$ cat config.mk
export PLATFORM = asap7
export DESIGN_NAME = rs232_rx_flat
export DESIGN_NICKNAME = d
export VERILOG_FILES = /design/src/rtl/rs232_pkg.sv /design/src/rtl/rs232_rx_if.sv /design/src/rtl/rs232_baud_tick.sv /design/src/rtl/rs232_rx.sv /design/src/flat_wrapper.sv
export SDC_FILE = /design/constraint.sdc
export NUM_CORES = 1
export LEC_CHECK = 0
export ABC_AREA = 1
export BUFFER_PORTS_ARGS = -buffer_cell BUFx2_ASAP7_75t_R
export CAP_MARGIN = 25
export CORE_UTILIZATION = 60
export CORNER = TC
export DETAILED_ROUTE_END_ITERATION = 10
export PLACE_DENSITY = 0.92
export SLEW_MARGIN = 20
export SYNTH_ARGS = -nofsm -noshare
export SYNTH_HDL_FRONTEND = slang
export SYNTH_SLANG_ARGS = --single-unit
$ cat constraint.sdc
# times in ps, capacitances in fF
create_clock -name clk -period 402 [get_ports clk]
set_clock_uncertainty 20 [all_clocks]
set_input_delay 40.2 -clock clk [delete_from_list [all_inputs] [get_ports clk]]
set_output_delay 40.2 -clock clk [all_outputs]
set_load 2 [all_outputs]
$ cat src/rtl/rs232_pkg.sv
`timescale 1ns/1ps
// Shared definitions for the 8N1 oversampling serial receiver:
// state encoding, oversampling geometry and the baud divider helper.
package rs232_pkg;

  typedef enum logic [2:0] {
    ST_IDLE  = 3'd0,
    ST_START = 3'd1,
    ST_DATA  = 3'd2,
    ST_STOP  = 3'd3,
    ST_BREAK = 3'd4
  } rx_state_t;

  localparam int OVERSAMPLE = 16;
  localparam int DATA_BITS  = 8;

  // Three sample points around the middle of each bit cell; the middle
  // one also serves as the start-bit glitch check.
  localparam int SAMPLE_EARLY = 7;
  localparam int SAMPLE_MID   = 8;
  localparam int SAMPLE_LATE  = 9;

  // Clocks per oversample tick, integer truncation.
  function automatic int baud_div(input int clk_freq, input int baud);
    return clk_freq / (baud * OVERSAMPLE);
  endfunction

  // Majority of three samples.
  function automatic logic majority3(input logic a, input logic b, input logic c);
    return (a & b) | (a & c) | (b & c);
  endfunction

endpackage

$ cat src/rtl/rs232_rx_if.sv
`timescale 1ns/1ps
// Consumer-side bundle of the receiver: byte holding register with a
// valid/ready handshake plus status flags.
interface rs232_rx_if;
  import rs232_pkg::*;

  logic [DATA_BITS-1:0] data;
  logic                 valid;
  logic                 ready;
  logic                 frame_err;
  logic                 overrun;
  logic                 busy;

  modport master (
    output data, valid, frame_err, overrun, busy,
    input  ready
  );

  modport slave (
    input  data, valid, frame_err, overrun, busy,
    output ready
  );
endinterface

$ cat src/rtl/rs232_baud_tick.sv
`timescale 1ns/1ps
// Oversample tick generator: one-cycle tick every DIV clocks, with a
// synchronous clear so a bit period can be re-phased to a line edge.
module rs232_baud_tick #(
  parameter int DIV = 27
) (
  input  logic clk,
  input  logic reset,
  input  logic clear,
  output logic tick
);

  localparam int CW = (DIV > 1) ? $clog2(DIV) : 1;
  localparam logic [CW-1:0] LAST = CW'(DIV - 1);

  logic [CW-1:0] cnt_reg;

  // Free-running divider, wraps after LAST or when cleared.
  always_ff @(posedge clk or posedge reset) begin
    if (reset) begin
      cnt_reg <= '0;
    end else if (clear || (cnt_reg == LAST)) begin
      cnt_reg <= '0;
    end else begin
      cnt_reg <= cnt_reg + CW'(1);
    end
  end

  // A clear cycle never produces a tick, so the first tick after
  // re-phasing lands a full DIV clocks later.
  assign tick = (cnt_reg == LAST) && !clear;

endmodule

$ cat src/rtl/rs232_rx.sv
`timescale 1ns/1ps
// 8N1 serial receiver, LSB first, 16x oversampling with 3-sample majority
// voting. The oversample counter is zeroed on the start edge and keeps
// running through the frame, so os=0 marks each bit boundary and samples
// 7/8/9 straddle the middle of every cell.
module rs232_rx
  import rs232_pkg::*;
#(
  parameter int CLK_FREQ = 50_000_000,
  parameter int BAUD     = 115200
) (
  input  logic        clk,
  input  logic        reset,
  input  logic        rx,
  rs232_rx_if.master  bus
);

  localparam int DIV = baud_div(CLK_FREQ, BAUD);
  localparam int BW  = $clog2(DATA_BITS);

  localparam logic [3:0]    OS_EARLY = 4'(SAMPLE_EARLY);
  localparam logic [3:0]    OS_MID   = 4'(SAMPLE_MID);
  localparam logic [3:0]    OS_LATE  = 4'(SAMPLE_LATE);
  localparam logic [3:0]    OS_LAST  = 4'(OVERSAMPLE - 1);
  localparam logic [BW-1:0] BIT_LAST = BW'(DATA_BITS - 1);

  // Synchronizer and edge detection
  logic [1:0] sync_reg;
  logic       rx_s;
  logic       rx_s_prev_reg;
  logic       fall;

  // FSM and datapath state
  rx_state_t            state_reg, state_next;
  logic [3:0]           os_reg, os_next;
  logic [BW-1:0]        bit_idx_reg, bit_idx_next;
  logic [DATA_BITS-1:0] shift_reg, shift_next;
  logic [1:0]           samp_reg, samp_next;
  logic                 bit_reg, bit_next;

  // Control strobes from the FSM
  logic clear_div;
  logic tick;
  logic byte_done;
  logic frame_bad;

  // Output holding register
  logic [DATA_BITS-1:0] data_reg;
  logic                 valid_reg;
  logic                 overrun_reg;
  logic                 frame_err_reg;

  // Two-flop synchronizer plus one history flop; all reset to line idle.
  always_ff @(posedge clk or posedge reset) begin
    if (reset) begin
      sync_reg      <= 2'b11;
      rx_s_prev_reg <= 1'b1;
    end else begin
      sync_reg      <= {sync_reg[0], rx};
      rx_s_prev_reg <= sync_reg[1];
    end
  end

  assign rx_s = sync_reg[1];
  assign fall = rx_s_prev_reg & ~rx_s;

  rs232_baud_tick #(
    .DIV (DIV)
  ) u_tick (
    .clk   (clk),
    .reset (reset),
    .clear (clear_div),
    .tick  (tick)
  );

  // FSM state and datapath registers.
  always_ff @(posedge clk or posedge reset) begin
    if (reset) begin
      state_reg   <= ST_IDLE;
      os_reg      <= '0;
      bit_idx_reg <= '0;
      shift_reg   <= '0;
      samp_reg    <= '0;
      bit_reg     <= 1'b0;
    end else begin
      state_reg   <= state_next;
      os_reg      <= os_next;
      bit_idx_reg <= bit_idx_next;
      shift_reg   <= shift_next;
      samp_reg    <= samp_next;
      bit_reg     <= bit_next;
    end
  end

  // Next-state logic: bit timing, sampling, majority vote and framing.
  always_comb begin
    state_next   = state_reg;
    os_next      = os_reg;
    bit_idx_next = bit_idx_reg;
    shift_next   = shift_reg;
    samp_next    = samp_reg;
    bit_next     = bit_reg;
    clear_div    = 1'b0;
    byte_done    = 1'b0;
    frame_bad    = 1'b0;

    unique case (state_reg)
      ST_IDLE: begin
        if (fall) begin
          clear_div  = 1'b1;
          os_next    = '0;
          state_next = ST_START;
        end
      end

      ST_START: begin
        if (tick) begin
          os_next = os_reg + 4'd1;
          if ((os_reg == OS_MID) && rx_s) begin
            // Line back high at mid start bit: glitch, not a frame.
            state_next = ST_IDLE;
          end else if (os_reg == OS_LAST) begin
            state_next   = ST_DATA;
            bit_idx_next = '0;
          end
        end
      end

      ST_DATA: begin
        if (tick) begin
          os_next = os_reg + 4'd1;
          if (os_reg == OS_EARLY) samp_next[0] = rx_s;
          if (os_reg == OS_MID)   samp_next[1] = rx_s;
          if (os_reg == OS_LATE)  bit_next = majority3(samp_reg[0], samp_reg[1], rx_s);
          if (os_reg == OS_LAST) begin
            shift_next   = {bit_reg, shift_reg[DATA_BITS-1:1]};
            bit_idx_next = bit_idx_reg + BW'(1);
            if (bit_idx_reg == BIT_LAST) state_next = ST_STOP;
          end
        end
      end

      ST_STOP: begin
        if (tick) begin
          os_next = os_reg + 4'd1;
          if (os_reg == OS_EARLY) samp_next[0] = rx_s;
          if (os_reg == OS_MID)   samp_next[1] = rx_s;
          if (os_reg == OS_LATE) begin
            // Decide at mid stop bit so the next start edge can follow
            // immediately after a single stop bit.
            if (majority3(samp_reg[0], samp_reg[1], rx_s)) begin
              byte_done  = 1'b1;
              state_next = ST_IDLE;
            end else begin
              frame_bad  = 1'b1;
              state_next = ST_BREAK;
            end
          end
        end
      end

      ST_BREAK: begin
        // Line held low after a bad stop bit: wait for idle before
        // looking for the next start edge.
        if (rx_s) state_next = ST_IDLE;
      end

      default: state_next = ST_IDLE;
    endcase
  end

  // Holding register with valid/ready handshake and sticky overrun. A byte
  // completing on the accepting edge replaces the old one without overrun.
  always_ff @(posedge clk or posedge reset) begin
    if (reset) begin
      data_reg    <= '0;
      valid_reg   <= 1'b0;
      overrun_reg <= 1'b0;
    end else if (byte_done) begin
      if (!valid_reg || bus.ready) begin
        data_reg  <= shift_reg;
        valid_reg <= 1'b1;
      end else begin
        overrun_reg <= 1'b1;
      end
    end else if (valid_reg && bus.ready) begin
      valid_reg <= 1'b0;
    end
  end

  // Single-cycle framing error pulse.
  always_ff @(posedge clk or posedge reset) begin
    if (reset) begin
      frame_err_reg <= 1'b0;
    end else begin
      frame_err_reg <= frame_bad;
    end
  end

  assign bus.data      = data_reg;
  assign bus.valid     = valid_reg;
  assign bus.overrun   = overrun_reg;
  assign bus.frame_err = frame_err_reg;
  assign bus.busy      = (state_reg != ST_IDLE);

endmodule

$ cat src/flat_wrapper.sv
// flat-port wrapper written by rule: the top's interface ports become plain ports
module rs232_rx_flat import rs232_pkg::*;
#(
  parameter int CLK_FREQ = 50_000_000,
  parameter int BAUD     = 115200
)
  (clk, reset, rx, bus_data, bus_valid, bus_frame_err, bus_overrun, bus_busy, bus_ready);
  rs232_rx_if bus_i ();
  input  logic clk;
  input  logic reset;
  input  logic rx;
  output wire logic [$bits(bus_i.data)-1:0] bus_data;
  output wire logic [$bits(bus_i.valid)-1:0] bus_valid;
  output wire logic [$bits(bus_i.frame_err)-1:0] bus_frame_err;
  output wire logic [$bits(bus_i.overrun)-1:0] bus_overrun;
  output wire logic [$bits(bus_i.busy)-1:0] bus_busy;
  input wire logic [$bits(bus_i.ready)-1:0] bus_ready;
  assign bus_data = bus_i.data;
  assign bus_valid = bus_i.valid;
  assign bus_frame_err = bus_i.frame_err;
  assign bus_overrun = bus_i.overrun;
  assign bus_busy = bus_i.busy;
  assign bus_i.ready = bus_ready;
  rs232_rx #(.CLK_FREQ(CLK_FREQ), .BAUD(BAUD)) u_core (.clk(clk), .reset(reset), .rx(rx), .bus(bus_i));
endmodule
# [Yosys cells after proc, flatten, opt, wreduce, memory -nomap -nowiden]
# Cells that the tools add are included.
[word_totals] regBits=40 input_bits=4 output_inout_bits=12 elab_cells=107
[op_classes] add_sub_neg=3 n_eq_ne=23 mux=35 bitwise_logic=8 n_reduce_logical=24
[ops] op="3-bit two-way mux" n=16
[ops] op="2-bit by 1-bit != test with 1-bit output, second input constant" n=10
[ops] op="3-bit case mux with 5 select lines" n=1
[ops] op="3-bit AND reduction" n=5
[ops] op="1-bit two-way mux" n=13
[ops] op="4-bit equality test, second input constant" n=3
[ops] op="9-bit AND reduction" n=1
[ops] op="4-bit two-way mux" n=2
[ops] op="4-bit case mux with 2 select lines" n=1
[ops] op="3-bit by 2-bit equality test with 1-bit output, second input constant" n=2
[ops] op="3-bit equality test, second input constant" n=2
[ops] op="3-bit case mux with 2 select lines" n=1
[ops] op="2-bit AND reduction" n=3
[ops] op="6-bit AND reduction" n=1
[ops] op="2-bit nonzero test" n=3
[ops] op="5-bit by 1-bit adder with 5-bit output, second input constant" n=1
[ops] op="5-bit equality test, second input constant" n=1
[ops] op="5-bit two-way mux" n=1
[ops] op="4-bit by 1-bit adder with 4-bit output, second input constant" n=1
[ops] op="1-bit bitwise AND" n=4
[ops] op="4-bit by 3-bit equality test with 1-bit output, second input constant" n=1
[ops] op="2-bit != test, second input constant" n=2
[ops] op="3-bit by 1-bit adder with 3-bit output, second input constant" n=1
[ops] op="3-bit by 1-bit equality test with 1-bit output, second input constant" n=1
[ops] op="other kinds (10)" n=16

# [Longest topological paths before layout]
# Gate-level depths: netlist of run 1.
[depth] word_depth=10 ltp_mapped=10

# [Hierarchy]
# Synthesis of run 1 repeated with hierarchy kept, for this count alone.
[unflattened] hier_cells=239 hier_area_um2=34.467
[modules_own_cells] mod="rs232_rx" instances=1 cells_per_inst=208 area_each_um2=29.802
[modules_own_cells] mod="rs232_baud_tick" instances=1 cells_per_inst=31 area_each_um2=4.666

# [Worst setup path after synthesis of run 1]
# No wires, ideal clock.
[synth_timing] kind="register to register" start="register u_core.state_reg[0]" end="register u_core.state_reg[0]" setup_ps=27.4 arrival_time_ps=246.9 t_required_ps=354.6 setup_slack_ps=107.7 stages_incl_launch_ff=10 n_path_buf=0 cell_sequence="DFFASRHQNx1 -> NAND2x1 -> NOR2x1 -> NAND2x1 -> NAND2x1 -> NOR2x1 -> NAND2x1 -> NOR2x1 -> NAND2x1 -> AOI21x1"
[synth_between] elab_chain_len=6 word_cells_on_any_way=19 cone_classes="eq/ne (13); mux (2); reduce/logical (4)"
[synth_rtl] item="from (decl)" line="rs232_rx.sv:34" rtl="rx_state_t state_reg, state_next;"
[synth_rtl] item="from (signal assigned)" line="rs232_rx.sv:86" rtl="state_reg <= state_next;"
[synth_rtl] item="3-bit logical NOT" line="rs232_rx.sv:107" rtl="unique case (state_reg)"
[synth_rtl] item="1-bit two-way mux" line="rs232_rx.sv:107"
[synth_rtl] item="1-bit logical NOT" line="rs232_baud_tick.sv:31" rtl="assign tick = (cnt_reg == LAST) && !clear;"
[synth_rtl] item="1-bit logical AND" line="rs232_baud_tick.sv:31"
[synth_rtl] item="2-bit by 1-bit != test with 1-bit output (no source line)"
[synth_rtl] item="9-bit AND reduction (no source line)"
# Several ways; a longest one is shown, not always the timed one.
# A chain may end at the register's enable or synchronous reset.

# [Worst setup path after layout of run 1]
[layout_timing] start="register u_core.sync_reg[1]" end="register u_core.data_reg[6] (netlist: u_core.bus.data[6])"
[layout_between] elab_chain_len=9 word_cells_on_any_way=15 cone_classes="mux (6); bitwise (6); reduce/logical (3)"
[layout_rtl] item="from (decl)" line="rs232_rx.sv:28" rtl="logic [1:0] sync_reg;"
[layout_rtl] item="from (signal assigned)" line="rs232_rx.sv:59" rtl="sync_reg <= {sync_reg[0], rx};"
[layout_rtl] item="parallel branches: the longest is 6 deep, another holds 1-bit bitwise AND"
[layout_rtl] item="1-bit two-way mux *" line="rs232_rx.sv:144" rtl="if (tick) begin"
[layout_rtl] item="1-bit two-way mux *" line="rs232_rx.sv:107"
[layout_rtl] item="2-bit AND reduction (no source line) *"
[layout_rtl] item="to (signal assigned)" line="rs232_rx.sv:181" rtl="data_reg <= shift_reg;"
[layout_rtl] item="to (decl)" line="rs232_rx.sv:48" rtl="logic [DATA_BITS-1:0] data_reg;"
# Mark *: on every way between the ends.

==> results.sh, run 1 <==
export IMPL_path_class="reg -> reg"
export IMPL_clk_latency_ps=54
export IMPL_fp_dieW_um=9.50
export IMPL_setup_viol=0
export IMPL_ys_seq_area_share_pct=44.9
export IMPL_fp_dieArea_um2=90.3
export IMPL_multiInputGateArea_um2=15.5
export IMPL_power_mw=0.366
export IMPL_min_period_ps=336
export IMPL_peakVddDrop_v=0.00205
export IMPL_cp_end_kind="flop"
export IMPL_hold_slack_ps=12.8
export IMPL_pwr_share_comb_pct=46.9
export IMPL_track_usage_pct=7.47
export IMPL_max_freq_ghz=2.97
export IMPL_cp_data_arrival_time_ps=354
export IMPL_worst_pin_slew_ps=117
export IMPL_power_switching_mw=0.174
export IMPL_syn_mean_instance_area_um2=0.134
export IMPL_final_hold_violation_count=0
export IMPL_grt_max_degree=29
export IMPL_synth_commonest_cells="45 x NAND2x1, 42 x INVx1, 40 x DFFASRHQNx1"
export IMPL_start_util_pct=62.2
export IMPL_synthArstFlopShare_pct=100
export IMPL_htree_levels=2
export IMPL_cts_sinks=40
export IMPL_ios=16
export IMPL_yosys_warnings=1
export IMPL_status="finished, final reports clean"
export IMPL_root_buffer="BUFx2"
export IMPL_final_setup_worst_slack_ps=65.5
export IMPL_syn_inst=252
export IMPL_nFillCells=270
export IMPL_dp_cells=356
export IMPL_grt_pass1_vias=1989
export IMPL_routedWlPerCell_um=1.35
export IMPL_critPathMaxFanout=11
export IMPL_cts_buffers=5
export IMPL_path_clk_slew_ps=33
export IMPL_rows=27
export IMPL_relSlewSlack_pct=63.5
export IMPL_drtAntennaViolNets=0
export IMPL_synth_area_um2=33.8
export IMPL_yosysMostFrequentCell="NAND2x1"
export IMPL_drt_wl_total_um=499
export IMPL_grt_pass1_wl_um=862
export IMPL_cts_setup_buffers=0
export IMPL_fp_dieH_um=9.50
export IMPL_viasPerCell=5.83
export IMPL_gr_total_overflow=0
export IMPL_yosysTopAreaCellShare_pct=44.9
export IMPL_cp_start_kind="flop"
export IMPL_synthToLayoutAreaGrowth_pct=14.1
export IMPL_post_cts_resized=0
export IMPL_rsz0062_at_grt="false"
export IMPL_worstHoldPathType="in -> reg"
export IMPL_finalNetCount=318
export IMPL_slew_violations=0
export IMPL_drc_errors=0
export IMPL_ys_types=27
export IMPL_vias=2150
export IMPL_synth_area_leaders="DFFASRHQNx1 45%, NAND2x1 12%, NOR2x1 7.0%, INVx1 5.4%, AO21x1 4.9%"
export IMPL_ys_seq_elements=40
export IMPL_stdcell_count=369
export IMPL_pwr_share_seq_pct=35.6
export IMPL_p_int_mw=0.193
export IMPL_regArea_um2=15.2
export IMPL_synth_main_ff_cell="DFFASRHQNx1"
export IMPL_hpwlAfterDp_um=402
export IMPL_cts_buffer_depth=2
export IMPL_post_route_period_util_pct=83.7
export IMPL_drive_gt1_share_pct=19.0
export IMPL_final_cell_area_um2=38.5
export IMPL_place_gp_congestion=0.516
export IMPL_portBuffers=15
export IMPL_pre_cts_slack_ps=67.6
export IMPL_power_density_mw_per_mm2=9510
export IMPL_cellLeakagePower_nw=26.8
export IMPL_drt_pass1_iter_count=4
export IMPL_core_um2=54.3
export IMPL_tns_ps=0
export IMPL_utilization_pct=70.9
export IMPL_critPathRequiredTime_ps=419
export IMPL_drt_iter0_drc=13
export IMPL_yosys_area_top_type="DFFASRHQNx1"
export IMPL_dpl_cell_area_um2=37.5
export IMPL_drv_cap=0
export IMPL_holdBufCountCts=4
export IMPL_n_antenna_cell=0
export IMPL_clkPwrFrac_pct=17.5
export IMPL_tritoncts="done"
export IMPL_swShare_pct=47.4
worst paths after layout:
path	startpoint	to	slack [ps]	depth (start not counted)
setup / recovery	u_core.sync_reg[1]$_DFF_PP1_	u_core.bus.data[6]$_DFFE_PP0P_	66	7
max in group asynchronous	reset	u_core.u_tick.cnt_reg[2]$_DFF_PP0_	240	5
hold reg to reg	u_core.sync_reg[0]$_DFF_PP1_	u_core.sync_reg[1]$_DFF_PP1_	28	1
hold / removal	rx	u_core.sync_reg[0]$_DFF_PP1_	13	4
min in group asynchronous	reset	u_core.os_reg[3]$_DFFE_PP0P_	19	4
setup reg to reg	u_core.sync_reg[1]$_DFF_PP1_	u_core.bus.data[6]$_DFFE_PP0P_	66	7
metal layers:
metal	GRT usage, %	wire, um	vias up
M6	0	0	0
M2	15.6	177	1164
M7	0	0	-
M3	15.9	264	114
M5	2.16	8	0
M1	-	-	862
M4	2.66	48	10
cell families after synthesis:
family | synth area share (%)
AO/OA/AOI/OAI | 13.3
AND/OR/NAND/NOR | 31.7
other | 0.129
buffers and inverters | 9.06
XOR/XNOR | 0.475
adder cells (fa/ha/maj) | 0.388
flip-flops | 44.9
cells in the final DEF (no fill, tap or decap), drive strengths merged, types with 2 or more instances in the layout:
cell       netlist  layout
AND2             5       5
AND3            11      11
AO21            19      19
AOI21            6       6
BUF              6      29
DFFASRHQN       40      40
INV             48      49
NAND2           47      47
NAND3            3       3
NOR2            33      33
OA21             7       7
OAI21           11      11
OR3              2       2
OR4              8       8
TIEHI            1      40
power by group through the flow:
stage | registers, mW | clock network [mW] | logic (mW)
after floorplan | 0.125 | 0 | 0.167
after global placement | 0.133 | 0 | 0.168
after detailed placement | 0.133 | 0 | 0.170
after CTS | 0.130 | 0.0652 | 0.172
after global routing | 0.132 | 0.0690 | 0.180
final | 0.130 | 0.0640 | 0.172
critical path: stages, from the launching register on:
cell	delay, ps
DFFASRHQNx1	97
NAND3x2	26
NOR2x2	21
NOR2x2	20
NAND2x1	51
NOR2x2	38
AO21x1	32
NAND2x1	14
cell type report:
type	count	share of cell area [%]
clock buffer	7	1.66
timing repair buffer	22	4.24
tie	40	4.54
clock inverter	1	0.189
tap	54	4.09
sequential	40	39.3
inverter	48	5.68
multi-input combinational	157	40.3
Note: power is estimated with default switching activity, not from simulation.
==> inputs of run 2 (changes only) <==
CORE_UTILIZATION = 55   (was 60)
PLACE_DENSITY = 0.89   (was 0.92)
clock period = 270 ps   (was 402 ps; I/O delays follow)
==> results.sh, run 2 (same netlist as run 1, synthesis figures left out) <==
export IMPL_regArea_um2=15.2
export IMPL_r2r_start="u_core.state_reg[2]$_DFFE_PP0P_"
export IMPL_post_route_period_util_pct=111
export IMPL_root_buffer="BUFx2"
export IMPL_utilization_pct=78.7
export IMPL_clk_latency_ps=55
export IMPL_swShare_pct=44.6
export IMPL_synthToLayoutAreaGrowth_pct=36.9
export IMPL_r2r_end="u_core.bus.data[2]$_DFFE_PP0P_"
export IMPL_power_mw=0.698
export IMPL_cts_sinks=40
export IMPL_critPathMaxFanout=7
export IMPL_status="complete, but fails checks"
export IMPL_tns_ps=-588
export IMPL_portBuffers=15
export IMPL_layout_commonest_cell="BUFx3"
export IMPL_power_density_mw_per_mm2=15100
export IMPL_worst_pin_slew_ps=75.1
export IMPL_path_clk_slew_ps=38
export IMPL_critPathRequiredTime_ps=287
export IMPL_gr_total_overflow=0
export IMPL_grt_max_degree=41
export IMPL_path_class="reg -> reg"
export IMPL_tritoncts="done"
export IMPL_ios=16
export IMPL_cp_data_arrival_time_ps=316
export IMPL_power_switching_mw=0.312
export IMPL_drtAntennaViolNets=0
export IMPL_p_int_mw=0.386
export IMPL_final_hold_violation_count=0
export IMPL_n_antenna_cell=0
export IMPL_fp_dieH_um=9.84
export IMPL_routedWlPerCell_um=1.62
export IMPL_rsz0062_at_grt="true"
export IMPL_worstRegToRegCells=7
export IMPL_track_usage_pct=8.48
export IMPL_peakVddDrop_v=0.00477
export IMPL_grt_pass1_vias=2390
export IMPL_hpwlAfterDp_um=458
export IMPL_worstHoldPathType="in -> async"
export IMPL_grt_pass1_wl_um=1060
export IMPL_slew_violations=0
export IMPL_rows=28
export IMPL_setup_viol=30
export IMPL_vias=2622
export IMPL_cts_buffer_depth=2
export IMPL_pwr_share_comb_pct=60.8
export IMPL_cts_buffers=5
export IMPL_final_cell_mix="57 x BUFx3, 41 x INVx1, 40 x NAND2x1, 40 x DFFASRHQNx1, 40 x TIEHIx1"
export IMPL_drt_wl_total_um=709
export IMPL_fp_dieW_um=9.84
export IMPL_cp_start_kind="flop"
export IMPL_viasPerCell=5.97
export IMPL_clkPwrFrac_pct=13.6
export IMPL_htree_levels=2
export IMPL_min_period_ps=300
export IMPL_core_um2=58.8
export IMPL_drt_iter0_drc=36
export IMPL_pre_cts_slack_ps=-29.8
export IMPL_drive_gt1_share_pct=37.3
export IMPL_drt_pass1_iter_count=3
export IMPL_cp_end_kind="flop"
export IMPL_pwr_share_seq_pct=25.6
export IMPL_fp_dieArea_um2=96.8
export IMPL_drv_cap=0
export IMPL_rrSetupSlack_ps=-30
export IMPL_cellLeakagePower_nw=40.6
export IMPL_final_setup_worst_slack_ps=-29.8
export IMPL_finalNetCount=387
export IMPL_hold_slack_ps=7.72
export IMPL_nFillCells=198
export IMPL_relSlewSlack_pct=76.5
export IMPL_violations="setup timing"
export IMPL_multiInputGateArea_um2=16.7
export IMPL_drc_errors=0
export IMPL_max_freq_ghz=3.34
export IMPL_place_gp_congestion=0.534
export IMPL_start_util_pct=57.5
[run 2: cell type report]
cell class / count / share of cell area [%]
multi-input combinational: 158 / 36.0
tie: 40 / 3.78
clock inverter: 1 / 0.189
clock buffer: 6 / 1.23
inverter: 48 / 4.76
tap: 56 / 3.53
sequential: 40 / 32.8
timing repair buffer: 90 / 17.7
[run 2: what timing repair did]
item | 4_1_cts | 5_1_grt
hold buffers | 7 | 0
gates resized for setup | 12 | 8
pin swaps | 11 | 10
hold endpoints to repair | 43 | 0
setup buffers | 11 | 2
gates cloned | 1 | 1
endpoints found under the setup margin | 30 | 35
[run 2: worst max-delay path by stage]
stage / start / endpoint / slack (ps) / depth (start not counted)
after floorplan: u_core.u_tick.cnt_reg[1]$_DFF_PP0_ / u_core.bit_idx_reg[0]$_DFFE_PP0P_ / -19 / 9
after global placement: u_core.state_reg[2]$_DFFE_PP0P_ / u_core.bit_idx_reg[0]$_DFFE_PP0P_ / -20 / 8
after detailed placement: u_core.state_reg[2]$_DFFE_PP0P_ / u_core.bit_idx_reg[0]$_DFFE_PP0P_ / -30 / 8
after CTS: u_core.state_reg[2]$_DFFE_PP0P_ / u_core.state_reg[1]$_DFFE_PP0P_ / -24 / 10
after global routing: u_core.state_reg[2]$_DFFE_PP0P_ / u_core.bus.data[2]$_DFFE_PP0P_ / -36 / 7
final: u_core.state_reg[2]$_DFFE_PP0P_ / u_core.bus.data[2]$_DFFE_PP0P_ / -30 / 7
[run 2: through the flow]
step                area (um2)  cells
finish                    46.2    439
global route              46.2    439
CTS                       45.8    438
detailed placement        42.8    413
global placement          42.8    413
floorplan                 35.7    291
[run 2: power groups by stage]
| stage | Combinational (mW) | Clock (mW) | Sequential [mW] |
|---|---|---|---|
| floorplan | 0.252 | 0 | 0.186 |
| global placement | 0.369 | 0 | 0.184 |
| detailed placement | 0.377 | 0 | 0.184 |
| CTS | 0.413 | 0.0950 | 0.178 |
| global route | 0.441 | 0.0988 | 0.181 |
| finish | 0.424 | 0.0947 | 0.179 |
[run 2: metal layers]
layer	GRT usage, %	routed length [um]	up-vias
M1	-	-	999
M2	18.1	227	1396
M3	18.6	389	209
M4	1.58	77	18
M5	2.86	14	0
M6	0	0	0
M7	0	0	-
[run 2: critical path, stage by stage, from the launching register on]
cell,delay (ps)
DFFASRHQNx1,87
NAND3x2,36
NOR2x2,22
NOR2x2,19
NAND2x2,18
BUFx6f,24
OR4x1,37
NAND2x1,15
==> inputs of run 3 (changes only) <==
CORE_UTILIZATION = 56   (was 55)
CTS_BUF_LIST = BUFx4_ASAP7_75t_R   (was unset)
PLACE_DENSITY = 0.9   (was 0.89)
==> results.sh, run 3 (same netlist as run 1, synthesis figures left out) <==
export IMPL_status="complete, but fails checks"
export IMPL_violations="setup timing"
export IMPL_path_clk_slew_ps=26
export IMPL_cts_buffers=5
export IMPL_routedWlPerCell_um=1.66
export IMPL_relSlewSlack_pct=62.0
export IMPL_critPathMaxFanout=3
export IMPL_htree_levels=2
export IMPL_drt_iter0_drc=31
export IMPL_clk_latency_ps=58
export IMPL_drive_gt1_share_pct=38.9
export IMPL_slew_violations=0
export IMPL_tritoncts="done"
export IMPL_min_period_ps=296
export IMPL_utilization_pct=79.7
export IMPL_stdcell_count=442
export IMPL_drv_cap=0
export IMPL_wl_m4_um=76
export IMPL_final_cell_mix="60 x BUFx3, 40 x DFFASRHQNx1, 40 x TIEHIx1, 39 x NAND2x1, 39 x INVx1"
export IMPL_worstHoldPathType="in -> async"
export IMPL_max_freq_ghz=3.38
export IMPL_wl_m2_um=243
export IMPL_routed_wl_m3_um=400
export IMPL_path_class="reg -> reg"
export IMPL_cellLeakagePower_nw=40.9
export IMPL_synthToLayoutAreaGrowth_pct=37.8
export IMPL_layout_commonest_cell="BUFx3"
export IMPL_drc_errors=0
export IMPL_post_route_period_util_pct=110
export IMPL_cts_sinks=40
export IMPL_setup_viol=30
export IMPL_rsz0062_at_grt="true"
export IMPL_start_util_pct=57.9
export IMPL_place_gp_congestion=0.519
export IMPL_dp_cells=409
export IMPL_viasPerCell=5.96
export IMPL_cp_start_kind="flop"
export IMPL_cp_data_arrival_time_ps=316
export IMPL_critPathMaxStageDelay_ps=65
export IMPL_core_um2=58.4
export IMPL_ios=16
export IMPL_peakVddDrop_v=0.00430
export IMPL_drt_wl_total_um=734
export IMPL_finalNetCount=389
export IMPL_track_usage_pct=9.19
export IMPL_grt_max_degree=41
export IMPL_grt_pass1_vias=2421
export IMPL_hpwlAfterDp_um=452
export IMPL_cts_buffer_depth=2
export IMPL_drt_pass1_iter_count=4
export IMPL_vias=2633
export IMPL_nFillCells=204
export IMPL_cp_end_kind="flop"
export IMPL_rows=28
export IMPL_power_density_mw_per_mm2=15600
export IMPL_path_cells="BUFx3 > NOR2x1 > AND3x1 > INVx1 > NAND2x1 > NAND2x1 > NOR2x1 > NOR2x1 > NOR2x1"
export IMPL_crit_path_frequent_cell="NOR2x1"
export IMPL_final_hold_violation_count=0
export IMPL_drtAntennaViolNets=0
export IMPL_grt_pass1_wl_um=1130
export IMPL_fp_dieArea_um2=95.4
export IMPL_fp_dieH_um=9.77
export IMPL_final_setup_worst_slack_ps=-25.7
export IMPL_gr_total_overflow=0
export IMPL_critPathSlowestCell="DFFASRHQNx1"
export IMPL_critPathRequiredTime_ps=291
export IMPL_root_buffer="BUFx4"
export IMPL_portBuffers=15
export IMPL_worst_pin_slew_ps=122
export IMPL_n_antenna_cell=0
export IMPL_fp_dieW_um=9.77
run 3: timing repair:
item / CTS / global route
gates cloned: 2 / 0
endpoints found under the setup margin: 30 / 32
hold endpoints to repair: 39 / 0
pin swaps: 28 / 21
gates resized for setup: 18 / 5
hold buffers: 6 / 0
setup buffers: 13 / 5
run 3: cell type report:
type,instances,area [um2],area share (%)
clock buffers,5,0.510,1.10
clock inverters,3,0.233,0.501
inverters,48,2.23,4.79
multi-input cells,158,16.7,35.8
flip-flops and latches,40,15.2,32.6
well taps,56,1.63,3.51
tie cells,40,1.75,3.76
repair buffers,92,8.35,18.0
run 3: worst max-delay path: cells and delay by family, from the launching register on:
family | cells | cell delay (ps)
flops | 1 | 65
buf+inv | 2 | 43
simple gates | 7 | 149
run 3: path summary, 6_finish.rpt:
kind | end | depth (start not counted) | slack [ps] | startpoint
max in group asynchronous | u_core.rx_s_prev_reg$_DFF_PP1_ | 4 | 165 | reset
max reg2reg | u_core.state_reg[1]$_DFFE_PP0P_ | 9 | -26 | u_core.os_reg[1]$_DFFE_PP0P_
max | u_core.state_reg[1]$_DFFE_PP0P_ | 9 | -26 | u_core.os_reg[1]$_DFFE_PP0P_
min | u_core.shift_reg[7]$_DFFE_PP0P_ | 4 | 5 | reset
min reg2reg | u_core.sync_reg[1]$_DFF_PP1_ | 1 | 27 | u_core.sync_reg[0]$_DFF_PP1_
min in group clk | u_core.bus.valid$_DFFE_PP0P_ | 5 | 10 | bus_ready
run 3: metrics by stage:
stage	setup WS (ps)	cell area, um2	hold slack, ps	TNS [ps]	power, mW
2_1_floorplan	-18.9	35.7	-3.38	-341	0.438
3_3_place_gp	-19.2	42.4	12.6	-298	0.542
3_5_place_dp	-26.1	42.4	12.7	-467	0.550
4_1_cts	-16.0	45.9	6.41	-218	0.696
5_1_grt	-27.9	46.5	7.15	-586	0.745
6_report	-25.7	46.5	4.56	-404	0.724
run 3: where the power goes:
part	switching [mW]	internal [mW]
logic	0.246	0.202
registers	0.0165	0.158
clock network	0.0625	0.0384
run 3: metal layers:
layer | share of wire [%] | vias to the layer above | GRT usage (%)
M7 | 0 | - | 0
M5 | 1.8 | 0 | 1.85
M6 | 0 | 0 | 0
M1 | - | 1004 | -
M2 | 33 | 1430 | 19.5
M3 | 54 | 181 | 20.6
M4 | 10 | 18 | 2.28
